--- src/rtl/toy_mem_arb_pkg.sv ---
// Shared types and defaults for the toy memory arbiter slice.
package toy_mem_arb_pkg;

  localparam int ADDR_WIDTH           = 32;
  localparam int BUS_DATA_WIDTH       = 32;
  localparam int MEM_ARB_NUM_REQ      = 2;
  localparam int MEM_ARB_STARVE_LIMIT = 8;

  // One memory access as seen on the SRAM side of the arbiter.
  typedef struct packed {
    logic [ADDR_WIDTH-1:0]       addr;
    logic                        wr_en;
    logic [BUS_DATA_WIDTH-1:0]   wr_data;
    logic [BUS_DATA_WIDTH/8-1:0] wr_byte_en;
  } mem_req_t;

  // Bus lock: either free for normal arbitration or held by one owner.
  typedef enum logic {
    LOCK_IDLE,
    LOCK_HELD
  } lock_state_e;

endpackage

--- src/rtl/toy_mem_arb_if.sv ---
// Requester, response and SRAM signals of the arbiter bundled as one interface.
interface toy_mem_arb_if
  import toy_mem_arb_pkg::*;
#(
  parameter int NUM_REQ    = MEM_ARB_NUM_REQ,
  parameter int ADDR_WIDTH = toy_mem_arb_pkg::ADDR_WIDTH,
  parameter int DATA_WIDTH = BUS_DATA_WIDTH
);

  logic [NUM_REQ-1:0]                  req_vld;
  logic [NUM_REQ-1:0]                  req_rdy;
  logic [NUM_REQ-1:0]                  req_lock;
  logic [NUM_REQ*ADDR_WIDTH-1:0]       req_addr;
  logic [NUM_REQ-1:0]                  req_wr_en;
  logic [NUM_REQ*DATA_WIDTH-1:0]       req_wr_data;
  logic [NUM_REQ*DATA_WIDTH/8-1:0]     req_wr_byte_en;
  logic [NUM_REQ-1:0]                  rsp_vld;
  logic [DATA_WIDTH-1:0]               rsp_rd_data;
  logic                                mem_en;
  logic [ADDR_WIDTH-1:0]               mem_addr;
  logic [DATA_WIDTH-1:0]               mem_wr_data;
  logic [DATA_WIDTH/8-1:0]             mem_wr_byte_en;
  logic                                mem_wr_en;
  logic [DATA_WIDTH-1:0]               mem_rd_data;

  // Requesters plus the SRAM model: they drive requests and read data.
  modport master (
    output req_vld, req_lock, req_addr, req_wr_en, req_wr_data, req_wr_byte_en,
    output mem_rd_data,
    input  req_rdy, rsp_vld, rsp_rd_data,
    input  mem_en, mem_addr, mem_wr_data, mem_wr_byte_en, mem_wr_en
  );

  // The arbiter itself.
  modport slave (
    input  req_vld, req_lock, req_addr, req_wr_en, req_wr_data, req_wr_byte_en,
    input  mem_rd_data,
    output req_rdy, rsp_vld, rsp_rd_data,
    output mem_en, mem_addr, mem_wr_data, mem_wr_byte_en, mem_wr_en
  );

endinterface

--- src/rtl/toy_prio_arb.sv ---
// Combinational priority picker: urgent requesters first, then lowest index.
module toy_prio_arb
  import toy_mem_arb_pkg::*;
#(
  parameter int NUM_REQ = MEM_ARB_NUM_REQ
) (
  input  logic [NUM_REQ-1:0] eligible_i,
  input  logic [NUM_REQ-1:0] urgent_i,
  output logic [NUM_REQ-1:0] grant_o
);

  logic [NUM_REQ-1:0] urgentElig;
  logic [NUM_REQ-1:0] pool;

  // Narrow to the urgent class if any, then isolate its lowest set bit.
  always_comb begin
    urgentElig = eligible_i & urgent_i;
    pool       = (urgentElig != '0) ? urgentElig : eligible_i;
    grant_o    = pool & (~pool + NUM_REQ'(1));
  end

endmodule

--- src/rtl/toy_mem_arb.sv ---
// Single-port SRAM arbiter: priority with aging, bus lock, read-data routing.
module toy_mem_arb
  import toy_mem_arb_pkg::*;
#(
  parameter int NUM_REQ      = MEM_ARB_NUM_REQ,
  parameter int ADDR_WIDTH   = toy_mem_arb_pkg::ADDR_WIDTH,
  parameter int DATA_WIDTH   = BUS_DATA_WIDTH,
  parameter int STARVE_LIMIT = MEM_ARB_STARVE_LIMIT
) (
  input  logic          clk,
  input  logic          rst,
  toy_mem_arb_if.slave  bus
);

  localparam int OWNER_W = (NUM_REQ > 1) ? $clog2(NUM_REQ) : 1;
  localparam int CNT_W   = $clog2(STARVE_LIMIT + 1);
  localparam int BE_W    = DATA_WIDTH / 8;

  lock_state_e                     state_q, state_d;
  logic [OWNER_W-1:0]              owner_q, owner_d;
  logic [NUM_REQ-1:0][CNT_W-1:0]   waitCnt_q, waitCnt_d;
  logic [NUM_REQ-1:0]              rspVld_q, rspVld_d;

  logic [NUM_REQ-1:0]              eligible;
  logic [NUM_REQ-1:0]              urgent;
  logic [NUM_REQ-1:0]              grant;
  logic [OWNER_W-1:0]              winIdx;
  logic                            memEn;

  // Only valid requesters compete; a held lock shrinks the field to its owner.
  always_comb begin
    eligible = '0;
    urgent   = '0;
    for (int i = 0; i < NUM_REQ; i++) begin
      urgent[i] = (waitCnt_q[i] == CNT_W'(STARVE_LIMIT));
    end
    if (!rst) begin
      if (state_q == LOCK_HELD) begin
        eligible[owner_q] = bus.req_vld[owner_q];
      end else begin
        eligible = bus.req_vld;
      end
    end
  end

  toy_prio_arb #(
    .NUM_REQ (NUM_REQ)
  ) u_prio_arb (
    .eligible_i (eligible),
    .urgent_i   (urgent),
    .grant_o    (grant)
  );

  // Turn the one-hot grant into an index for muxing and lock ownership.
  always_comb begin
    winIdx = '0;
    for (int i = 0; i < NUM_REQ; i++) begin
      if (grant[i]) winIdx = OWNER_W'(i);
    end
  end

  assign memEn           = |grant;
  assign bus.req_rdy     = grant;
  assign bus.mem_en      = memEn;
  assign bus.rsp_vld     = rspVld_q;
  assign bus.rsp_rd_data = bus.mem_rd_data;

  // Present the winner's access to the SRAM in the grant cycle; zeros when idle.
  always_comb begin
    bus.mem_addr       = '0;
    bus.mem_wr_data    = '0;
    bus.mem_wr_byte_en = '0;
    bus.mem_wr_en      = 1'b0;
    if (memEn) begin
      bus.mem_addr       = bus.req_addr[winIdx*ADDR_WIDTH +: ADDR_WIDTH];
      bus.mem_wr_data    = bus.req_wr_data[winIdx*DATA_WIDTH +: DATA_WIDTH];
      bus.mem_wr_byte_en = bus.req_wr_byte_en[winIdx*BE_W +: BE_W];
      bus.mem_wr_en      = bus.req_wr_en[winIdx];
    end
  end

  // Lock next state: take on a locked grant, release when the owner drops lock.
  always_comb begin
    state_d = state_q;
    owner_d = owner_q;
    case (state_q)
      LOCK_IDLE: begin
        if (memEn && bus.req_lock[winIdx]) begin
          state_d = LOCK_HELD;
          owner_d = winIdx;
        end
      end
      LOCK_HELD: begin
        if (!bus.req_lock[owner_q]) state_d = LOCK_IDLE;
      end
      default: state_d = LOCK_IDLE;
    endcase
  end

  // Waiting requesters age up to the limit; a grant or a dropped valid clears them.
  always_comb begin
    waitCnt_d = waitCnt_q;
    for (int i = 0; i < NUM_REQ; i++) begin
      if (!bus.req_vld[i] || grant[i]) begin
        waitCnt_d[i] = '0;
      end else if (!urgent[i]) begin
        waitCnt_d[i] = waitCnt_q[i] + CNT_W'(1);
      end
    end
  end

  // A read granted this cycle owns the SRAM output on the next cycle.
  assign rspVld_d = grant & ~bus.req_wr_en;

  // State, counters and response flags; reset drops any pending response.
  always_ff @(posedge clk) begin
    if (rst) begin
      state_q   <= LOCK_IDLE;
      owner_q   <= '0;
      waitCnt_q <= '0;
      rspVld_q  <= '0;
    end else begin
      state_q   <= state_d;
      owner_q   <= owner_d;
      waitCnt_q <= waitCnt_d;
      rspVld_q  <= rspVld_d;
    end
  end

endmodule

--- src/flat_wrapper.sv ---
// flat-port wrapper written by rule: the top's interface ports become plain ports
module toy_mem_arb_flat import toy_mem_arb_pkg::*;
#(
  parameter int NUM_REQ      = MEM_ARB_NUM_REQ,
  parameter int ADDR_WIDTH   = toy_mem_arb_pkg::ADDR_WIDTH,
  parameter int DATA_WIDTH   = BUS_DATA_WIDTH,
  parameter int STARVE_LIMIT = MEM_ARB_STARVE_LIMIT
)
  (clk, rst, bus_req_vld, bus_req_lock, bus_req_addr, bus_req_wr_en, bus_req_wr_data, bus_req_wr_byte_en, bus_mem_rd_data, bus_req_rdy, bus_rsp_vld, bus_rsp_rd_data, bus_mem_en, bus_mem_addr, bus_mem_wr_data, bus_mem_wr_byte_en, bus_mem_wr_en);
  toy_mem_arb_if #(.NUM_REQ(NUM_REQ), .ADDR_WIDTH(ADDR_WIDTH), .DATA_WIDTH(DATA_WIDTH)) bus_i ();
  input  logic clk;
  input  logic rst;
  input wire logic [$bits(bus_i.req_vld)-1:0] bus_req_vld;
  input wire logic [$bits(bus_i.req_lock)-1:0] bus_req_lock;
  input wire logic [$bits(bus_i.req_addr)-1:0] bus_req_addr;
  input wire logic [$bits(bus_i.req_wr_en)-1:0] bus_req_wr_en;
  input wire logic [$bits(bus_i.req_wr_data)-1:0] bus_req_wr_data;
  input wire logic [$bits(bus_i.req_wr_byte_en)-1:0] bus_req_wr_byte_en;
  input wire logic [$bits(bus_i.mem_rd_data)-1:0] bus_mem_rd_data;
  output wire logic [$bits(bus_i.req_rdy)-1:0] bus_req_rdy;
  output wire logic [$bits(bus_i.rsp_vld)-1:0] bus_rsp_vld;
  output wire logic [$bits(bus_i.rsp_rd_data)-1:0] bus_rsp_rd_data;
  output wire logic [$bits(bus_i.mem_en)-1:0] bus_mem_en;
  output wire logic [$bits(bus_i.mem_addr)-1:0] bus_mem_addr;
  output wire logic [$bits(bus_i.mem_wr_data)-1:0] bus_mem_wr_data;
  output wire logic [$bits(bus_i.mem_wr_byte_en)-1:0] bus_mem_wr_byte_en;
  output wire logic [$bits(bus_i.mem_wr_en)-1:0] bus_mem_wr_en;
  assign bus_i.req_vld = bus_req_vld;
  assign bus_i.req_lock = bus_req_lock;
  assign bus_i.req_addr = bus_req_addr;
  assign bus_i.req_wr_en = bus_req_wr_en;
  assign bus_i.req_wr_data = bus_req_wr_data;
  assign bus_i.req_wr_byte_en = bus_req_wr_byte_en;
  assign bus_i.mem_rd_data = bus_mem_rd_data;
  assign bus_req_rdy = bus_i.req_rdy;
  assign bus_rsp_vld = bus_i.rsp_vld;
  assign bus_rsp_rd_data = bus_i.rsp_rd_data;
  assign bus_mem_en = bus_i.mem_en;
  assign bus_mem_addr = bus_i.mem_addr;
  assign bus_mem_wr_data = bus_i.mem_wr_data;
  assign bus_mem_wr_byte_en = bus_i.mem_wr_byte_en;
  assign bus_mem_wr_en = bus_i.mem_wr_en;
  toy_mem_arb #(.NUM_REQ(NUM_REQ), .ADDR_WIDTH(ADDR_WIDTH), .DATA_WIDTH(DATA_WIDTH), .STARVE_LIMIT(STARVE_LIMIT)) u_core (.clk(clk), .rst(rst), .bus(bus_i));
endmodule
--- config.mk ---
export PLATFORM = asap7
export DESIGN_NAME = toy_mem_arb_flat
export DESIGN_NICKNAME = d
export VERILOG_FILES = /design/src/rtl/toy_mem_arb_pkg.sv /design/src/rtl/toy_mem_arb_if.sv /design/src/rtl/toy_prio_arb.sv /design/src/rtl/toy_mem_arb.sv /design/src/flat_wrapper.sv
export SDC_FILE = /design/constraint.sdc
export NUM_CORES = 1
export LEC_CHECK = 0
export ABC_AREA = 1
export BUFFER_PORTS_ARGS = -buffer_cell BUFx2_ASAP7_75t_R
export CAP_MARGIN = 10
export CORE_MARGIN = 2
export CORE_UTILIZATION = 35
export CORNER = TC
export CTS_BUF_LIST = BUFx16f_ASAP7_75t_R
export DETAILED_ROUTE_END_ITERATION = 10
export PLACE_DENSITY = 0.88
export SLEW_MARGIN = 20
export SYNTH_ARGS = -nofsm -noshare
export SYNTH_HDL_FRONTEND = slang
export SYNTH_HIERARCHICAL = 1
export SYNTH_MINIMUM_KEEP_SIZE = 0
export SYNTH_SLANG_ARGS = --single-unit
export TNS_END_PERCENT = 100
--- constraint.sdc ---
# times in ps, capacitances in fF
create_clock -name clk -period 562 [get_ports clk]
set_clock_uncertainty 20 [all_clocks]
set_input_delay 84.3 -clock clk [delete_from_list [all_inputs] [get_ports clk]]
set_output_delay 84.3 -clock clk [all_outputs]
set_load 0.5 [all_outputs]
==> metrics.md, run 1 <==
| Metric | Value |
|---|---|
| PortBufs | 217 |
| Starting Density | 0.3641 |
| WHS | approximately 46 ps |
| Area of the multi-input gates | 16.14 um2 |
| Clock buffer depth | 2 |
| WHS Path Cells | 2 |
| PD cells | 3533 nW/um2 |
| H-tree levels | 1 |
| Crit start category | flop |
| Via-per-instance ratio | 6.492 |
| Width of the chip | about 12 um |
| Clk sink count | 12 |
| Cts hold-fix bufs | 0 |
| Post-synthesis sequential area ratio | 0.1436 |
| TNS Setup | 0 ps |
| Yosys cell types | 20 |
| Final Cycle Share | 0.8891 |
| CP most frequent cell | OA21x2 |
| Synth warn | 34 |
| GR Util All Layers | 0.08590 |
| First-pass GRT wire length | 1625 um |
| Share of cells above drive strength 1 | 0.7333 |
| Crit end category | primary output |
| Post-route ant nets | 0 |
| Syn Nets | 407 |
| Synth-to-layout area growth | 61.34% |
| Routed wire length | around 1200 um |
| Largest net degree at the start of global routing | 75 |
| Drt drc | 0 |
| Mapped Cells | 231 |
| Final setup violation count | 0 |
| Min-delay worst type | in2reg |
| CTS clk-pin slew, worst paths | 9 ps |
| Post-CTS Resized | 0 |
| Final net count | 582 |
| Design Power | ~140 uW |
| Reg area | 3.499 um2 |
| Num CTS Buffers | 3 |
| Final core occ | 0.5874 |
| CP Cell Sequence | AND4x1 > NAND2x1 > AOI21x1 > INVx4 > NAND2x2 > OA21x2 > OA21x2 > BUFx2 |
| Die Y | 12.34 um |
| Status | complete, no violations |
| Largest stage delay, worst path | 70 ps |
| WL/cell | 2.488 um |
| Remaining Overflow, GRT | 0 |
| HPWL Detailed | 1017 um |
| First-pass DRT Iterations | 4 |
| Max stage delay cell, worst path | DFFHQNx1 |
| CTS tree | built |
| Leakage | 35.42 nW |
| Clock latency on the worst-skew pair | 36 ps |
| Critical path type | reg2out |
| IO Count | 282 |
| Max-slew violation count | 0 |
| Fin. Hold Viols | 0 |
| Crit path max fanout | 35 |
| CTS root buf | BUFx16f |
| Max Cap Viol | 0 |
| FF-to-FF path depth | 9 |
| WP data arrival | 395 ps |
| Worst Tran Pin Value | 196.8 ps |
| CP Data Required Time | 458 ps |
| Tmin final | 499.7 ps |
| Full die area | about 150 um2 |
| Ant diodes | 0 |
| RSZ-0062 raised after global routing | false |
| Worst slew margin | 0.3850 |
| Mapped cell area | approximately 24 um2 |
| Layout fillers | 372 |
| Vias in the first global route | between 2,000 and 3,000 |
| Max VDD drop | 1479 uV |
| Synthesized area per cell | roughly 0.11 um2 |
| Routability Congestion | 0.6182 |
| Cell Rows | 30 |
| Core region area | 66.92 um2 |
| Max Fclk | 2.001 GHz |
| Iter 0 DRT Violations | 70 |
| Via count of the routed design | 3,019 |
| Register bit total from synthesis | 12 |
| Setup repair bufs after CTS | 0 |
-- Yosys cell counts (all sizes together) --
| cell type | instances | area [um2] |
|---|---|---|
| NOR2 | 9 | 0.7873 |
| AO21 | 1 | 0.08748 |
| AND2 | 1 | 0.08748 |
| OA21 | 66 | 6.736 |
| INV | 19 | 0.9040 |
| OR3 | 4 | 0.3499 |
| NAND2 | 14 | 1.283 |
| BUF | 49 | 3.820 |
| AOI21 | 6 | 0.6998 |
| OA211 | 3 | 0.3499 |
| AND4 | 2 | 0.2041 |
| OAI21 | 3 | 0.3499 |
| AO22 | 35 | 4.593 |
| AND3 | 7 | 0.6124 |
| DFFHQN | 12 | 3.499 |
-- where the power goes --
part | leakage (nW) | switching (mW) | internal, mW | total [mW]
clock network | 1.59 | 0.0122 | 0.0373 | 0.0495
logic | 31.2 | 0.0223 | 0.0393 | 0.0617
registers | 2.65 | 0.00100 | 0.0266 | 0.0276
-- sequential cells by signal, indices dropped and copies added (netlist names) --
name and cells:
u_core/state_q 1, u_core/owner_q 1, u_core/bus.rsp_vld 2, u_core/waitCnt_q 8
-- metal layers --
| metal | part of all wire | wire length [um] | global-route usage | vias to the layer above |
|---|---|---|---|---|
| M1 | - | - | - | 1139 |
| M2 | 0.28 | 322 | 0.1401 | 1376 |
| M3 | 0.33 | 377 | 0.1309 | 339 |
| M4 | 0.25 | 292 | 0.1031 | 147 |
| M5 | 0.14 | 157 | 0.05824 | 18 |
| M6 | 0.0061 | 7 | 0.005703 | 0 |
| M7 | 0 | 0 | 0 | - |
-- cell families after synthesis --
group / after synthesis / share of synthesized area
AO/OA/AOI/OAI: 114 / 0.5260
buffers and inverters: 68 / 0.1939
AND/OR/NAND/NOR: 37 / 0.1364
flip-flops: 12 / 0.1436
-- cell usage in the layout, fill, tap and decap left out --
cell and n:
AOI21x1 6, INVx4 1, AO22x1 35, OA211x2 3, AO21x1 1, NAND2x2 1
AND3x1 7, INVx2 3, NOR2x1 9, BUFx16f 3, BUFx2 217, AND2x2 1
AND4x1 2, OA21x2 66, DFFHQNx1 12, BUFx3 2, NAND2x1 13, OAI21x1 3
INVx1 16, OR3x1 4
-- worst max-delay path, delay by kind of cell, from the launching register on --
| kind | cells | cell delay, ps |
|---|---|---|
| DFF | 1 | 70 |
| buffers and inverters | 2 | 51 |
| and+or+nand+nor | 3 | 136 |
| AOI/OAI and AO/OA | 3 | 86 |
-- path summary, 6_finish.rpt --
kind                                          from                          endpoint  slack, ps
hold reg to reg   u_core/waitCnt_q[3]$_SDFFE_PP0N_  u_core/waitCnt_q[3]$_SDFFE_PP0N_         53
hold / removal                                 rst         u_core/state_q$_SDFF_PP0_         46
setup reg to reg  u_core/waitCnt_q[0]$_SDFFE_PP0N_         u_core/state_q$_SDFF_PP0_        179
setup / recovery  u_core/waitCnt_q[4]$_SDFFE_PP0N_                  bus_mem_addr[26]         62
-- area by class of cell --
cell class                      count  share of cell area
Multi-Input combinational cell    151              0.4106
Timing Repair Buffer              219              0.4069
Sequential cell                    12             0.08902
Tap cell                           60             0.04451
Clock buffer                        3             0.02448
Inverter                           19             0.02300
Clock inverter                      1            0.001484
-- metrics by stage --
stage | instances | cell area [um2] | setup WS [ps]
after floorplan | 231 | 24.36 | 169.4
after global placement | 461 | 38.29 | 75.89
after detailed placement | 461 | 38.29 | 69.00
after CTS | 465 | 39.31 | 66.41
after global routing | 465 | 39.31 | 46.78
final | 465 | 39.31 | 62.34
Note: power is estimated with default switching activity, not from simulation.
==> inputs of run 2 (changes only) <==
MAX_ROUTING_LAYER = M5   (was default)
==> run 2 against run 1 <==
Effect of this change:
- wire length down 0.86%
- critical path depth up 2
- critical endpoint is now bus_mem_addr[23]
- global-route usage rose by 2.4 points
- clock power hardly changed
- core utilization unchanged
- final cell count unchanged
- non-clock buffer count stayed put
- via count shrank 0.63%
- worst setup slack gained 1.3 ps
- sequential cell count is the same
- sequential share of layout area stayed put
- combinational power about the same
- largest power group unchanged
==> metrics.md, run 2 (synthesized netlist as in run 1, its figures left out) <==
| Metric | Value |
|---|---|
| Status | complete, no violations |
| Crit path max fanout | 35 |
| Max-slew violation count | 0 |
| First-pass GRT wire length | 1602 um |
| Share of cells above drive strength 1 | 0.7333 |
| Remaining Overflow, GRT | 0 |
| Largest Register | u_core/waitCnt_q |
| Crit end category | primary output |
| Worst slew margin | 0.5285 |
| Worst Tran Pin Value | 150.9 ps |
| RR Endpoint | u_core/owner_q$_SDFFE_PP0P_ |
| Via-per-instance ratio | 6.452 |
| CTS tree | built |
| Crit start category | input pin |
| Largest net degree at the start of global routing | 75 |
| Drt drc | 0 |
| Synth-to-layout area growth | 61.34% |
| Sequential group share of total power | 0.199 |
| Int Power | 103.2 uW |
| Post-CTS Resized | 0 |
| WHS Path Cells | 2 |
| H-tree levels | 1 |
| Core region area | approximately 67 um2 |
| Final net count | 582 |
| Leakage | 35.42 nW |
| Tmin final | 498.3 ps |
| HPWL Detailed | 1010 um |
| Num CTS Buffers | 3 |
| Vias in the first global route | 2,840 |
| Cts hold-fix bufs | 0 |
| Width of the chip | roughly 12 um |
| TNS Setup | 0 ps |
| Pre-CTS setup slack | 67.92 ps |
| Setup repair bufs after CTS | 0 |
| Max VDD drop | ~1900 uV |
| Leading cell types in the layout, fill and taps excluded | BUFx2, OA21x2, AO22x1, INVx1, NAND2x1 |
| Hold Crit Start | rst |
| Commonest non-fill, non-tap cell in the layout | BUFx2 |
| Routability Congestion | 0.7002 |
| Die Y | 12.34 um |
| Largest stage delay, worst path | 71 ps |
| Final setup violation count | 0 |
| PortBufs | 217 |
| Max Cap Viol | 0 |
| Setup WS post-layout | between 60 and 70 ps |
| WL/cell | between 2 and 2.5 um |
| Max Fclk | 2.007 GHz |
| CTS clk-pin slew, worst paths | 8 ps |
| FF-to-FF path depth | 8 |
| Critical path type | in2out |
| M3 Use GR | 0.1217 |
| Combinational power share | 0.444 |
| Global Route M2 Usage | 0.1634 |
| Clock share of power | 0.357 |
| Final Cycle Share | 0.8867 |
| Setup slack, reg-to-reg | 191 ps |
| Fin. Hold Viols | 0 |
| Max stage delay cell, worst path | NAND2x2 |
| RSZ-0062 raised after global routing | false |
| Routed wire length | 1147 um |
| Clock buffer depth | 2 |
| Switching Power | 35.71 uW |
| Clock latency on the worst-skew pair | between 30 and 40 ps |
| Cell Rows | 30 |
| Full die area | 152.4 um2 |
| Clk sink count | 12 |
| CP Data Required Time | 458 ps |
| Ant diodes | 0 |
| WP data arrival | 394 ps |
| Switching share of power | 0.2570 |
| Via count of the routed design | roughly 3,000 |
| GR peak layer | M2 |
| CTS root buf | BUFx16f |
| Max reg flops | 8 |
| Starting Density | 0.3641 |
| First-pass DRT Iterations | 4 |
| Post-route ant nets | 0 |
| Hold endpoint | u_core/state_q$_SDFF_PP0_ |
| CP Cell Sequence | BUFx2 > INVx1 > OA211x2 > INVx2 > AOI21x1 > INVx4 > NAND2x2 > OA21x2 > OA21x2 > BUFx2 |
| Min-delay worst type | in2reg |
| R2r startpoint | u_core/waitCnt_q[4]$_SDFFE_PP0N_ |
| GR Util All Layers | 0.1100 |
| Iter 0 DRT Violations | 91 |
| PD cells | 3536 nW/um2 |
| M4 usage | 0.08469 |
| IO Count | around 280 |
[run 2: cell counts in the layout (fill, tap and decap cells not counted)]
Identical to the previous run, type by type.
[run 2: worst max-delay path: cells and delay by family]
| kind | cells | cell delay, ps |
|---|---|---|
| AOI/OAI and AO/OA | 4 | 118 |
| buffers and inverters | 5 | 105 |
| and+or+nand+nor | 1 | 71 |
[run 2: cell type report]
type | count | area [um2]
Fill cell | 349 | 27.61
Multi-Input combinational cell | 151 | 16.14
Timing Repair Buffer | 219 | 15.99
Sequential cell | 12 | 3.499
Tap cell | 60 | 1.750
Clock buffer | 3 | 0.9623
Inverter | 19 | 0.9040
Clock inverter | 1 | 0.05832
[run 2: worst max path at each step]
stage	start	to	slack, ps	depth (start not counted)
floorplan	rst	bus_mem_addr[17]	169	10
CTS	rst	bus_mem_addr[25]	67	10
global placement	rst	bus_mem_wr_byte_en[3]	76	10
global route	rst	bus_mem_addr[25]	46	10
finish	rst	bus_mem_addr[23]	64	10
detailed placement	rst	bus_mem_addr[25]	68	10
[run 2: metrics by stage]
stage / power, mW / hold WS [ps] / std cells / utilization / area (um2)
after floorplan: 0.06317 / 48.80 / 231 / - / 24.36
after global placement: 0.08947 / 50.59 / 461 / 0.5721 / 38.29
after detailed placement: 0.09013 / 52.14 / 461 / 0.5721 / 38.29
after CTS: 0.1396 / 47.65 / 465 / 0.5874 / 39.31
after global routing: 0.1437 / 48.76 / 465 / 0.5874 / 39.31
final: 0.1390 / 47.44 / 465 / 0.5874 / 39.31
[run 2: power by group through the flow]
stage,registers (mW),logic (mW),clock network (mW)
finish,0.0276,0.0617,0.0497
global placement,0.0281,0.0614,0
floorplan,0.0280,0.0352,0
detailed placement,0.0281,0.0621,0
CTS,0.0276,0.0622,0.0497
global route,0.0276,0.0651,0.0509
[run 2: routing by layer]
metal	vias up	wire, um
M7	-	0
M6	0	0
M5	0	170
M4	169	256
M3	300	351
M2	1392	368
M1	1139	-
==> inputs of run 3 (changes only) <==
CORE_UTILIZATION = 29   (was 35)
PLACE_DENSITY = 0.78   (was 0.88)
clock period = 440 ps   (was 562 ps; I/O delays follow)
==> run 3 against run 2 <==
Effect of this change:
- combinational power increased by 30%
- global-route usage down 0.60 points
- core utilization fell by 9.3 points
- via count rose by 0.93%
- sequential cell count unchanged
- first-iteration DRC count shrank 26%
==> metrics.md, run 3 (synthesized netlist as in run 1, its figures left out) <==
| Metric | Value |
|---|---|
| Status | complete, no violations |
| Combinational power share | 0.451 |
| Commonest non-fill, non-tap cell in the layout | BUFx2 |
| Width of the chip | 13.17 um |
| Clock latency on the worst-skew pair | 35 ps |
| Crit end category | primary output |
| Starting Density | 0.3014 |
| GR peak layer | M2 |
| Critical path type | reg2out |
| RR Endpoint | u_core/waitCnt_q[7]$_SDFFE_PP0N_ |
| Drt drc | 0 |
| Max stage delay cell, worst path | DFFHQNx1 |
| Core region area | between 80 and 90 um2 |
| Setup WS post-layout | 14.14 ps |
| Switching Power | 45.65 uW |
| R2r startpoint | u_core/waitCnt_q[0]$_SDFFE_PP0N_ |
| CTS clk-pin slew, worst paths | 8 ps |
| Worst slew margin | 0.7846 |
| H-tree levels | 1 |
| First-pass DRT Iterations | 3 |
| Max-slew violation count | 0 |
| Design Power | around 180 uW |
| FF-to-FF path depth | 9 |
| Clock buffer depth | 2 |
| Switching share of power | 0.2557 |
| HPWL Detailed | 1085 um |
| CP Data Required Time | 354 ps |
| Worst Tran Pin Value | 68.93 ps |
| Remaining Overflow, GRT | 0 |
| Global Route M2 Usage | 0.1463 |
| Full die area | 173.3 um2 |
| Ant diodes | 0 |
| Num CTS Buffers | 3 |
| Min-delay worst type | in2reg |
| Max VDD drop | 1608 uV |
| Placed insts | 470 |
| Routed wire length | 1230 um |
| Largest net degree at the start of global routing | 46 |
| Share of cells above drive strength 1 | 0.7377 |
| Crit start category | flop |
| Synth-to-layout area growth | 63.91% |
| Final setup violation count | 0 |
| Crit-path leading delay family | compound AO/OA/AOI/OAI gates |
| Post-route ant nets | 0 |
| CTS root buf | BUFx16f |
| IO Count | 282 |
| Cts hold-fix bufs | 0 |
| CTS tree | built |
| WL/cell | 2.595 um |
| Final net count | 585 |
| Iter 0 DRT Violations | 67 |
| CP most frequent cell | INVx2 |
| Dpl cell area | around 40 um2 |
| Clk sink count | 12 |
| Int Power | around 130 uW |
| Crit path max fanout | 35 |
| Leading cell types in the layout, fill and taps excluded | BUFx2, OA21x2, AO22x1, INVx1, NAND2x1 |
| First-pass GRT wire length | 1760 um |
| Sequential group share of total power | 0.198 |
| WHS | between 20 and 30 ps |
| Largest Register | u_core/waitCnt_q |
| Cell Rows | 33 |
| PortBufs | 217 |
| Setup slack, reg-to-reg | 114 ps |
| Post-CTS Resized | 0 |
| Die Y | 13.17 um |
| Leakage | 36.26 nW |
| WHS Path Cells | 2 |
| M3 Use GR | 0.1222 |
| Largest stage delay, worst path | 62 ps |
| WP data arrival | 340 ps |
| Clock share of power | 0.352 |
| M4 usage | 0.07962 |
| Max reg flops | 8 |
| WP buf/inv | 5 |
| Vias in the first global route | roughly 2,900 |
| TNS Setup | 0 ps |
| Hold endpoint | u_core/owner_q$_SDFFE_PP0P_ |
| Final instance area | around 40 um2 |
| Via count of the routed design | between 3,000 and 4,000 |
| GR Util All Layers | 0.1041 |
| Max Fclk | 2.348 GHz |
| Pre-CTS setup slack | 20.01 ps |
| Routability Congestion | 0.6674 |
| Tmin final | 425.9 ps |
| PD cells | 4470 nW/um2 |
| Hold Crit Start | rst |
| Final core occ | 0.4940 |
| Final instance count without filler cells | between 400 and 500 |
| Via-per-instance ratio | roughly 6.4 |
| CP Cell Sequence | INVx2 > OA211x2 > INVx2 > NOR2x1 > AOI21x1 > INVx2 > NAND2x2 > BUFx6f > OA21x2 > OA21x2 > BUFx2 |
| Fin. Hold Viols | 0 |
| Max Cap Viol | 0 |
| Final Cycle Share | 0.9679 |
| RSZ-0062 raised after global routing | false |
| Setup repair bufs after CTS | 0 |
[run 3: cell types whose count changed in the layout (fill, tap and decap cells not counted)]
cell,before,now
BUFx6f,0,3
INVx2,3,4
INVx1,16,15
[run 3: layout make-up]
cell class                 instances  area [um2]
timing repair buffer             222       16.43
clock inverter                     1     0.05832
multi-input combinational        151       16.14
tap                               66       1.925
fill                             450       40.90
sequential                        12       3.499
inverter                          19      0.9185
clock buffer                       3      0.9623
[run 3: power by group through the flow]
stage	Combinational [mW]	Clock [mW]	Sequential (mW)
floorplan	0.0449	0	0.0357
global route	0.0849	0.0646	0.0354
detailed placement	0.0810	0	0.0359
CTS	0.0813	0.0631	0.0353
finish	0.0804	0.0628	0.0353
global placement	0.0805	0	0.0358
[run 3: how the worst max path moves through the flow]
stage | start | end | slack [ps] | cells past startpoint
after CTS | u_core/owner_q$_SDFFE_PP0P_ | bus_mem_addr[31] | 15 | 11
after floorplan | rst | bus_mem_addr[17] | 84 | 10
final | u_core/owner_q$_SDFFE_PP0P_ | bus_mem_addr[31] | 14 | 11
after detailed placement | rst | bus_mem_addr[31] | 20 | 12
after global placement | rst | bus_mem_addr[26] | 24 | 12
after global routing | rst | bus_mem_addr[19] | 3 | 12
[run 3: routing by layer]
layer	wire length, um	share of wire	up-vias
M7	0	0	-
M6	0	0	0
M5	167	0.14	0
M4	241	0.20	165
M3	421	0.34	293
M2	400	0.33	1425
M1	-	-	1145
